--- src/rtl/io_spi_master.sv ---
// rtl/io_spi_master.sv - Byte-wide mode-0 SPI master on the dma_io bus with read-chain stage
module io_spi_master #(
    parameter logic [15:0] ADR_BASE = 16'hC200,
    parameter logic [7:0]  DIV_RST  = 8'd3
) (
    input  logic        clk,
    input  logic        rst_n,
    input  logic        dma_io_we,
    input  logic [15:2] dma_io_wadr,
    input  logic [31:0] dma_io_wdata,
    input  logic [15:2] dma_io_radr,
    input  logic        dma_io_radr_en,
    input  logic [31:0] dma_io_rdata_in,
    output logic [31:0] dma_io_rdata,
    output logic        spi_sck,
    output logic        spi_mosi,
    input  logic        spi_miso,
    output logic        spi_cs_n,
    output logic        spi_interrupt_1shot
);

    localparam logic [1:0] ST_IDLE = 2'd0;
    localparam logic [1:0] ST_LOW  = 2'd1;
    localparam logic [1:0] ST_HIGH = 2'd2;

    logic [7:0]  ctrl_div;
    logic        ctrl_cs;
    logic        ctrl_ie;
    logic        busy;
    logic        done;
    logic        coll;
    logic [7:0]  tx_shift;
    logic [7:0]  rx_shift;
    logic [7:0]  rxdata;
    logic [7:0]  div_act;
    logic [7:0]  cnt;
    logic [2:0]  bit_cnt;
    logic [1:0]  state;
    logic        rd_hit;
    logic [31:0] rd_data;
    logic [31:0] rd_sel;

    logic w_hit;
    logic wr_ctrl;
    logic wr_stat;
    logic wr_tx;
    logic r_hit;
    logic unused_wdata;

    assign w_hit   = dma_io_we && (dma_io_wadr[15:4] == ADR_BASE[15:4]);
    assign wr_ctrl = w_hit && (dma_io_wadr[3:2] == 2'd0);
    assign wr_stat = w_hit && (dma_io_wadr[3:2] == 2'd1);
    assign wr_tx   = w_hit && (dma_io_wadr[3:2] == 2'd2);
    assign r_hit   = dma_io_radr_en && (dma_io_radr[15:4] == ADR_BASE[15:4]);

    assign unused_wdata = ^dma_io_wdata[31:10];

    assign spi_cs_n     = ~ctrl_cs;
    assign dma_io_rdata = rd_hit ? rd_data : dma_io_rdata_in;

    always_comb begin
        rd_sel = 32'd0;
        case (dma_io_radr[3:2])
            2'd0:    rd_sel = {22'd0, ctrl_ie, ctrl_cs, ctrl_div};
            2'd1:    rd_sel = {29'd0, coll, done, busy};
            2'd3:    rd_sel = {24'd0, rxdata};
            default: rd_sel = 32'd0;
        endcase
    end

    always_ff @(posedge clk or negedge rst_n) begin
        if (!rst_n) begin
            ctrl_div <= DIV_RST;
            ctrl_cs  <= 1'b0;
            ctrl_ie  <= 1'b0;
        end else if (wr_ctrl) begin
            ctrl_div <= dma_io_wdata[7:0];
            ctrl_cs  <= dma_io_wdata[8];
            ctrl_ie  <= dma_io_wdata[9];
        end
    end

    // Capturing before this edge's writes makes a same-cycle STATUS read see the old value.
    always_ff @(posedge clk or negedge rst_n) begin
        if (!rst_n) begin
            rd_hit  <= 1'b0;
            rd_data <= 32'd0;
        end else begin
            rd_hit <= r_hit;
            if (r_hit) begin
                rd_data <= rd_sel;
            end
        end
    end

    always_ff @(posedge clk or negedge rst_n) begin
        if (!rst_n) begin
            state               <= ST_IDLE;
            busy                <= 1'b0;
            done                <= 1'b0;
            coll                <= 1'b0;
            tx_shift            <= 8'd0;
            rx_shift            <= 8'd0;
            rxdata              <= 8'd0;
            div_act             <= 8'd0;
            cnt                 <= 8'd0;
            bit_cnt             <= 3'd0;
            spi_sck             <= 1'b0;
            spi_mosi            <= 1'b0;
            spi_interrupt_1shot <= 1'b0;
        end else begin
            spi_interrupt_1shot <= 1'b0;

            if (wr_stat) begin
                if (dma_io_wdata[1]) done <= 1'b0;
                if (dma_io_wdata[2]) coll <= 1'b0;
            end

            // BUSY is still high on the edge that finishes a byte, so a write there collides.
            if (wr_tx) begin
                if (busy) begin
                    coll <= 1'b1;
                end else begin
                    tx_shift <= dma_io_wdata[7:0];
                    div_act  <= ctrl_div;
                    state    <= ST_LOW;
                    busy     <= 1'b1;
                    done     <= 1'b0;
                    spi_mosi <= dma_io_wdata[7];
                    cnt      <= 8'd0;
                    bit_cnt  <= 3'd0;
                end
            end

            case (state)
                ST_LOW: begin
                    if (cnt == div_act) begin
                        cnt      <= 8'd0;
                        spi_sck  <= 1'b1;
                        rx_shift <= {rx_shift[6:0], spi_miso};
                        state    <= ST_HIGH;
                    end else begin
                        cnt <= cnt + 8'd1;
                    end
                end
                ST_HIGH: begin
                    if (cnt == div_act) begin
                        cnt     <= 8'd0;
                        spi_sck <= 1'b0;
                        if (bit_cnt != 3'd7) begin
                            tx_shift <= {tx_shift[6:0], 1'b0};
                            spi_mosi <= tx_shift[6];
                            bit_cnt  <= bit_cnt + 3'd1;
                            state    <= ST_LOW;
                        end else begin
                            rxdata              <= rx_shift;
                            busy                <= 1'b0;
                            done                <= 1'b1;
                            spi_mosi            <= 1'b0;
                            state               <= ST_IDLE;
                            spi_interrupt_1shot <= ctrl_ie;
                        end
                    end else begin
                        cnt <= cnt + 8'd1;
                    end
                end
                default: ;
            endcase
        end
    end

endmodule
--- config.mk ---
export PLATFORM = asap7
export DESIGN_NAME = io_spi_master
export DESIGN_NICKNAME = d
export VERILOG_FILES = /design/src/rtl/io_spi_master.sv
export SDC_FILE = /design/constraint.sdc
export NUM_CORES = 1
export LEC_CHECK = 0
export ABC_AREA = 1
export BUFFER_PORTS_ARGS = -buffer_cell BUFx2_ASAP7_75t_R
export CAP_MARGIN = 20
export CORE_MARGIN = 3
export CORE_UTILIZATION = 59
export CORNER = WC
export CTS_BUF_LIST = BUFx4_ASAP7_75t_R
export CTS_CLUSTER_DIAMETER = 50
export DETAILED_ROUTE_END_ITERATION = 10
export PLACE_DENSITY_LB_ADDON = 0.08
export SLEW_MARGIN = 0
export SYNTH_ARGS = -nofsm -noshare
export SYNTH_HDL_FRONTEND = slang
export SYNTH_SLANG_ARGS = --single-unit
--- constraint.sdc ---
# times in ps, capacitances in fF
create_clock -name clk -period 1330 [get_ports clk]
set_input_delay 266 -clock clk [delete_from_list [all_inputs] [get_ports clk]]
set_output_delay 266 -clock clk [all_outputs]
set_load 0.5 [all_outputs]
==> results.toml, run 1 <==
[clock_tree]
clock-sinks = 71
postCtsSetupBuffers = 0
cts_tree = "done"
cts_root_buf = "BUFx4"
clockBufferDepth = 2
ctsResizeCount = 0
numCtsBuffers = 9
path_clk_slew_ps = 34
ctsHoldBuffers = 0
clkLatencyLatePin_ps = 92
htree_levels = 3

[floorplan]
die_h_um = 16.3
pin_count = 133
coreArea_um2 = 102
initial_utilization = 0.608
die_x_um = 16.3
die_area_um2 = 264
std_cell_rows = 37

[detailed_routing]
drt_first_pass_iters = 4
route.detailed.drc = 0
vias_per_cell = 6.25
wl_m4_um = 155
wl_per_cell_um = 2.00
vias = 4405
drtAntennaViolNets = 0
drtIter0Drc = 116
drt-total-wl_mm = 1.41
wl_m2_um = 457
wl_m3_um = 658

[synth]
ys_warn_count = 1
netlist_area_um2 = 62.0
synth_cell_types = 31
seq_area_frac_synth = 0.434
syn_area_per_cell_um2 = 0.140
syn_inst = 444
synth-seq-cells = 71

[min_path]
min_path_cells = 1
min_path_type = "reg2reg"

[place]
dp.cells = 689
place_area_um2 = 74.4
gp_congestion = 0.541
dp_hpwl_mm = 1.20
port_buffers = 110

[worst_setup_path]
cp-start-kind = "register"
max_stage_delay_ps = 175
cpMostUsedCell = "BUFx2"
reg2reg_from = "cnt[3]"
crit_start = "rd_hit"
r2r_cells = 7
endpoint_kind = "output port"
worstPathMaxFanout = 24
r2r_slack_ps = 823
crit_type = "reg2out"
arrival_ps = 488
path_cells = "BUFx2 > NOR2x1 > AO21x1 > BUFx2"
r2r_end = "tx_shift[2]"
critPathCapture = "dma_io_rdata[2]"
worstPathRequired_ps = 1064
cpMaxStageDelayCell = "DFFASRHQNx1"

[global_route]
grt-ovfl-total = 0
grtUsageTotal = 0.0643
grt_pass1_wl_mm = 2.18
grt_pass1_vias = 4252
grt_max_degree = 37

[sta]
hold_viol = 0
setup_viol = 0
max_freq_ghz = 1.33
tns_ps = 0
slew_violations = 0
fin_worst_skew_ps = 7.36
tightest_slew_ps = 240
fin_crit_sh = 0.567
rsz0062_at_grt = "no"
max-slew-margin-rel = 0.250
period_minus_slack_ps = 754

[power_and_ir_drop]
p_per_area_mw_per_mm2 = 1310
ir_drop_v = 0.00115
p_leak_nw = 770

[layout]
num_antenna_cells = 0
fin_nets = 723
area.growth.synth_to_final_pct = 22.3
drive_gt1_frac = 0.328
fin_area_um2 = 75.8
instances_no_fill = 705

[run_status]
status = "finished, final reports clean"

[flow_run]
maxCapViolations = 0
-- worst max-delay path, delay by kind of cell (launching register included) --
kind                   cells  cell delay, ps
AOI/OAI and AO/OA          1              38
DFF                        1             175
and+or+nand+nor            1              35
buffers and inverters      2             147
-- Yosys cell counts --
master	n	area, µm²
BUFx12f	1	0.262
BUFx2	8	0.583
TIEHIx1	1	0.0437
AND2x2	27	2.36
AND3x1	8	0.700
NAND2x1	59	5.16
XNOR2x2	4	0.642
OR4x1	1	0.102
INVx1	60	2.62
NOR2x1	48	4.20
NOR3x1	4	0.642
AOI22x1	5	0.729
OAI21x1	14	1.63
AND5x1	2	0.233
OA21x2	23	2.35
OAI22x1	7	1.02
AO221x1	1	0.146
BUFx3	2	0.175
OR3x1	16	1.40
OA211x2	2	0.233
AO21x1	27	2.36
NAND2x2	4	0.583
INVx2	3	0.175
OR2x2	1	0.0875
NOR2x2	4	0.583
DFFASRHQNx1	71	26.9
XOR2x2	11	1.76
AND4x1	1	0.102
AOI21x1	11	1.28
NAND3x1	17	2.73
AOI211x1	1	0.175
-- layer usage --
layer	vias to the layer above	part of all wire	global-route usage
M7	-	0	0
M6	0	0	0
M5	0	0.097	0.0406
M4	80	0.11	0.0257
M3	279	0.47	0.126
M2	2330	0.32	0.123
M1	1716	-	-
-- state kept, by name, indices dropped and copies added, names as in the netlist, 2 cells and up --
signal	cells
bit_cnt	3
cnt	8
ctrl_div	8
div_act	8
rd_data	10
rx_shift	8
rxdata	8
state	2
tx_shift	7
-- logic make-up (layout without fill, tap and decap cells) --
family / Yosys count / after routing / share of synthesized area
AO/OA/AOI/OAI: 91 / 91 / 0.160
buffers and inverters: 74 / 191 / 0.0616
flip-flops: 71 / 71 / 0.434
AND/OR/NAND/NOR: 192 / 192 / 0.305
XOR/XNOR: 15 / 15 / 0.0388
other: 1 / 71 / 0.000706
-- per-stage QoR --
stage	util	hold WS, ps	total power (W)	setup WS (ps)
floorplan	-	78.3	0.0000637	736
global placement	0.729	82.7	0.0000705	686
detailed placement	0.729	84.0	0.0000713	679
CTS	0.744	81.2	0.0000999	576
global route	0.744	83.9	0.000103	552
finish	0.744	80.3	0.0000994	576
-- layout by cell type, fill, tap and decap left out, types with 7 or more instances in the layout --
cell type,netlist,routed
AND2x2,27,27
AND3x1,8,8
AO21x1,27,27
AOI21x1,11,11
BUFx2,8,111
BUFx4,0,10
DFFASRHQNx1,71,71
INVx1,60,60
NAND2x1,59,59
NAND3x1,17,17
NOR2x1,48,48
OA21x2,23,23
OAI21x1,14,14
OAI22x1,7,7
OR3x1,16,16
TIEHIx1,1,71
XOR2x2,11,11
-- cell type report --
class                      instances  area, µm²
inverter                          63       2.80
tap                               74       2.16
fill                             550       26.1
multi-input combinational        298       31.2
timing repair buffer             112       8.18
sequential                        71       26.9
clock buffer                      10       1.02
clock inverter                     6      0.437
tie                               71       3.11
-- worst min-delay path by stage --
stage,start,end,slack (ps)
finish,tx_shift[6],spi_mosi,80
global route,tx_shift[6],spi_mosi,84
CTS,tx_shift[6],spi_mosi,81
detailed placement,rxdata[3],rxdata[3],84
global placement,rxdata[6],rxdata[6],83
floorplan,rxdata[1],rxdata[1],78
-- power breakdown --
group | internal [W] | switching (W) | leakage [nW]
clock network | 0.0000119 | 0.0000173 | 22.9
logic | 0.0000150 | 0.0000124 | 584
registers | 0.0000381 | 0.00000387 | 163
total | 0.0000651 | 0.0000336 | 770
(Power assumes the default switching activity.)
==> run 2, diff against run 1 <==
--- a/config.mk
+++ b/config.mk
@@ -9,7 +9,7 @@
 export BUFFER_PORTS_ARGS = -buffer_cell BUFx2_ASAP7_75t_R
 export CAP_MARGIN = 20
 export CORE_MARGIN = 3
-export CORE_UTILIZATION = 59
+export CORE_UTILIZATION = 50
 export CORNER = WC
 export CTS_BUF_LIST = BUFx4_ASAP7_75t_R
 export CTS_CLUSTER_DIAMETER = 50
==> constraint.sdc (replaced) <==
# times in ps, capacitances in fF
create_clock -name clk -period 630 [get_ports clk]
set_input_delay 126 -clock clk [delete_from_list [all_inputs] [get_ports clk]]
set_output_delay 126 -clock clk [all_outputs]
set_load 0.5 [all_outputs]
==> run 2 against run 1 <==
Effect of this change: via count fell by 1.3%; first-iteration DRC count fell by 39%; clock skew barely moved; clock power rose by 120%; core utilization fell by 11 points; sequential share of layout area fell by 0.22 points; die area rose by 11%; clock-buffer cell count fell by 1; wire length rose by 0.14%; power rose by 110%; hold slack got worse by 21 ps; largest power group unchanged; highest routed layer unchanged.
==> results.toml, run 2 (same netlist as run 1, synthesis figures left out) <==
[worst_setup_path]
path_cells = "BUFx6f > NOR2x1 > AO21x1 > BUFx2"
r2r_end = "rxdata[7]"
r2r_slack_ps = 123
crit_type = "reg2out"
endpoint_kind = "output port"
max_stage_delay_ps = 168
arrival_ps = 432
cpMaxStageDelayCell = "DFFASRHQNx1"
worstPathRequired_ps = 504
reg2reg_from = "cnt[3]"
r2r_cells = 8
worstPathMaxFanout = 26
cp-start-kind = "register"

[detailed_routing]
route.detailed.drc = 0
drtAntennaViolNets = 0
wl_m3_um = 602
wl_m2_um = 564
drtIter0Drc = 71
drt-total-wl_mm = 1.41
drt_first_pass_iters = 4
wl_m4_um = 145
vias_per_cell = 6.10
vias = 4349
wl_per_cell_um = 1.98

[floorplan]
die_area_um2 = 294
pin_count = 133
die_x_um = 17.1
std_cell_rows = 40
die_h_um = 17.1
initial_utilization = 0.519
coreArea_um2 = 120

[sta]
tns_ps = 0
hold_viol = 0
holdWs_ps = 59.6
fin_crit_sh = 0.885
rsz0062_at_grt = "no"
max_freq_ghz = 1.79
fin_worst_skew_ps = 7.37
layout_setup_ws_ps = 72.4
slew_violations = 0
period_minus_slack_ps = 558
setup_viol = 0
max-slew-margin-rel = 0.265
tightest_slew_ps = 235

[layout]
area.growth.synth_to_final_pct = 23.1
fin_nets = 725
final_common_cell = "BUFx2"
n_fill_cell = 668
largest_register_ffs = 10
instances_no_fill = 713
final_cell_mix = "111 x BUFx2, 71 x DFFASRHQNx1, 71 x TIEHIx1"
top_register = "rd_data"
drive_gt1_frac = 0.330
num_antenna_cells = 0

[clock_tree]
numCtsBuffers = 9
clkLatencyLatePin_ps = 93
postCtsSetupBuffers = 0
cts_tree = "done"
htree_levels = 3
ctsResizeCount = 0
clock-sinks = 71
clockBufferDepth = 2
cts_root_buf = "BUFx4"
path_clk_slew_ps = 38
ctsHoldBuffers = 0

[place]
port_buffers = 110
dp_slack_ps = 124
dp.cells = 697
gp_congestion = 0.512
dp_hpwl_mm = 1.18

[min_path]
min_to = "rx_shift[0]"
min_path_type = "in2reg"
holdCritStartpoint = "spi_miso"
min_path_cells = 2

[global_route]
grt_max_degree = 50
grt_pass1_wl_mm = 2.20
grtUsageTotal = 0.0575
grt_pass1_vias = 4169
grt-ovfl-total = 0

[power_and_ir_drop]
p_per_area_mw_per_mm2 = 2770
finalPower_w = 0.000211
ir_drop_v = 0.00215
seqPwrFrac = 0.420
pwr-share-comb = 0.278
clkPwrFrac = 0.303
swShare = 0.349
p_switching_w = 0.0000737
power.internal_w = 0.000137
p_leak_nw = 780

[flow_run]
maxCapViolations = 0

[run_status]
status = "finished, final reports clean"
==> run 2: stage by stage <==
stage                     instance area (µm²)   util
final                                    76.3  0.638
after global routing                     76.3  0.638
after CTS                                76.3  0.638
after detailed placement                 74.8  0.625
after global placement                   74.8  0.625
after floorplan                          65.1      -
==> run 2: worst max-delay path: cells and delay by family, from the launching register on <==
kind                   cells  cell delay [ps]
AOI/OAI and AO/OA          1               36
and+or+nand+nor            1               24
DFF                        1              168
buffers and inverters      2              105
==> run 2: power by group through the flow <==
stage	Sequential (W)	Clock, W	Combinational, W
floorplan	0.0000898	0	0.0000439
global placement	0.0000908	0	0.0000575
detailed placement	0.0000909	0	0.0000587
CTS	0.0000887	0.0000649	0.0000589
global route	0.0000892	0.0000684	0.0000613
finish	0.0000886	0.0000639	0.0000587
==> run 2: how the worst max path moves through the flow <==
stage                     from         endpoint  slack [ps]  cells past startpoint
4_1_cts                 rd_hit  dma_io_rdata[4]          70                      4
6_report                rd_hit  dma_io_rdata[5]          72                      4
5_1_grt                 rd_hit  dma_io_rdata[4]          49                      4
3_5_place_dp   dma_io_wadr[12]      ctrl_div[2]         124                      8
2_1_floorplan   dma_io_wadr[2]       div_act[3]         176                      7
3_3_place_gp   dma_io_wadr[12]      ctrl_div[1]         129                      8
==> run 2: metal layers <==
| metal | vias to the layer above | share of wire | global-route usage |
|---|---|---|---|
| M5 | 0 | 0.070 | 0.0283 |
| M3 | 229 | 0.43 | 0.102 |
| M1 | 1720 | - | - |
| M4 | 56 | 0.10 | 0.0273 |
| M7 | - | 0 | 0 |
| M2 | 2344 | 0.40 | 0.126 |
| M6 | 0 | 0 | 0 |
==> run 2: cell type report <==
| type | count | area [µm²] | area share |
|---|---|---|---|
| clock buffers | 9 | 0.919 | 0.0120 |
| clock inverters | 7 | 0.598 | 0.00783 |
| inverters | 63 | 2.80 | 0.0367 |
| multi-input cells | 298 | 31.2 | 0.409 |
| flip-flops and latches | 71 | 26.9 | 0.353 |
| well taps | 80 | 2.33 | 0.0306 |
| tie cells | 71 | 3.11 | 0.0407 |
| repair buffers | 114 | 8.41 | 0.110 |
==> run 3, diff against run 2 <==
--- a/config.mk
+++ b/config.mk
@@ -6,14 +6,14 @@
 export NUM_CORES = 1
 export LEC_CHECK = 0
 export ABC_AREA = 1
-export BUFFER_PORTS_ARGS = -buffer_cell BUFx2_ASAP7_75t_R
 export CAP_MARGIN = 20
 export CORE_MARGIN = 3
-export CORE_UTILIZATION = 50
+export CORE_UTILIZATION = 40
 export CORNER = WC
 export CTS_BUF_LIST = BUFx4_ASAP7_75t_R
 export CTS_CLUSTER_DIAMETER = 50
 export DETAILED_ROUTE_END_ITERATION = 10
+export DONT_BUFFER_PORTS = 1
 export PLACE_DENSITY_LB_ADDON = 0.08
 export SLEW_MARGIN = 0
 export SYNTH_ARGS = -nofsm -noshare
==> run 3 against run 2 <==
Effect of this change: fmax is 6.1% higher; critical path depth decreased by 1; die area is 16% higher; hold slack got worse by 27 ps; sequential cell count is the same; sequential share of layout area is 4.1 points higher; final area down 10%; clock power fell by 2%; combinational power is 17% lower; non-clock buffer count down 111; critical path type unchanged; largest power group unchanged.
==> results.toml, run 3 (same netlist as run 1, synthesis figures left out) <==
[run_status]
status = "finished, final reports clean"

[sta]
fin_crit_sh = 0.834
tightest_slew_ps = 170
max-slew-margin-rel = 0.470
hold_viol = 0
rsz0062_at_grt = "no"
period_minus_slack_ps = 526
fin_worst_skew_ps = 7.26
max_freq_ghz = 1.90
holdWs_ps = 32.7
slew_violations = 0
setup_viol = 0
tns_ps = 0

[floorplan]
die_h_um = 18.4
coreArea_um2 = 151
die_x_um = 18.4
pin_count = 133
std_cell_rows = 45
die_area_um2 = 340
initial_utilization = 0.411

[flow_run]
maxCapViolations = 0

[worst_setup_path]
crit_family = "flip-flops"
arrival_ps = 400
cpMaxStageDelayCell = "DFFASRHQNx1"
endpoint_kind = "output port"
cp-start-kind = "register"
crit_buf_inv = 1
crit_type = "reg2out"
worstPathMaxFanout = 34
worstPathRequired_ps = 504
max_stage_delay_ps = 140
path_cells = "BUFx3 > NOR2x1 > AO21x1"

[min_path]
min_path_type = "in2reg"

[clock_tree]
cts_root_buf = "BUFx4"
clockBufferDepth = 2
numCtsBuffers = 9
htree_levels = 3
path_clk_slew_ps = 37
cts_tree = "done"
clock-sinks = 71
clkLatencyLatePin_ps = 94

[global_route]
grtUsageTotal = 0.0503
grt-ovfl-total = 0
grt_pass1_wl_mm = 2.13
grt_pass1_vias = 3732
grt_max_degree = 72

[detailed_routing]
vias_per_cell = 6.37
drt-total-wl_mm = 1.41
route.detailed.drc = 0
wl_per_cell_um = 2.30
drtIter0Drc = 89
drtAntennaViolNets = 0
vias = 3899
drt_first_pass_iters = 3

[power_and_ir_drop]
swShare = 0.350
pwr-share-comb = 0.243
power.internal_w = 0.000129
finalPower_w = 0.000200
p_per_area_mw_per_mm2 = 2920
clkPwrFrac = 0.313
ir_drop_v = 0.000804
p_switching_w = 0.0000698
p_leak_nw = 666
seqPwrFrac = 0.444

[layout]
fin_nets = 614
top_register = "rd_data"
area.growth.synth_to_final_pct = 10.3
num_antenna_cells = 0
drive_gt1_frac = 0.188
largest_register_ffs = 10
utilization = 0.453
final_cell_mix = "71 x DFFASRHQNx1, 71 x TIEHIx1, 60 x INVx1"
n_fill_cell = 782

[place]
port_buffers = 0
dp_hpwl_mm = 1.14
gp_congestion = 0.519
run 3: worst reg2reg max path, stage delays in order (launching register included):
cell	delay [ps]
DFFASRHQNx1	125
XOR2x2	59
NOR2x1	28
NAND2x2	26
NOR2x2	37
NAND2x2	35
NOR2x2	79
NOR2x1	54
AOI21x1	25
run 3: cell type report:
type / count / area [µm²] / area share
Inverter: 63 / 2.80 / 0.0409
Multi-Input combinational cell: 298 / 31.2 / 0.456
Clock buffer: 9 / 0.919 / 0.0134
Timing Repair Buffer: 3 / 0.335 / 0.00490
Tap cell: 90 / 2.62 / 0.0384
Tie cell: 71 / 3.11 / 0.0454
Sequential cell: 71 / 26.9 / 0.393
Clock inverter: 7 / 0.496 / 0.00725
run 3: worst paths after layout:
path                            startpoint               to  slack, ps  cells past startpoint
min                        dma_io_wdata[7]         spi_mosi         33                      2
max reg2reg                         cnt[3]        rxdata[7]        127                      8
min in group asynchronous            rst_n      rx_shift[7]         43                      1
min reg2reg                    tx_shift[6]         spi_mosi         80                      1
max                                 rd_hit  dma_io_rdata[0]        104                      3
max in group asynchronous            rst_n      ctrl_div[0]        497                      1
run 3: repair_timing:
item | CTS | global route
hold endpoints to repair | 71 | 0
setup endpoints to repair | 0 | 0
hold buffers | 1 | 0
setup buffers | 0 | 0
run 3: power groups by stage:
stage	Sequential, W	Combinational, W	Clock (W)
after global routing	0.0000893	0.0000510	0.0000677
final	0.0000887	0.0000485	0.0000624
after detailed placement	0.0000910	0.0000463	0
after floorplan	0.0000898	0.0000439	0
after global placement	0.0000908	0.0000458	0
after CTS	0.0000888	0.0000487	0.0000643
run 3: metrics by stage:
stage	cells	area (µm²)	worst slack, ps
after floorplan	514	65.1	176
after CTS	612	68.4	96.5
after detailed placement	595	66.8	130
after global routing	612	68.4	75.7
final	612	68.4	104
after global placement	595	66.8	133
run 3: layer usage:
layer,GRT usage,share of wire,wire length (µm)
M7,0,0,0
M6,0,0,0
M5,0.0350,0.11,158
M4,0.0292,0.10,143
M3,0.0872,0.42,595
M2,0.0989,0.36,507
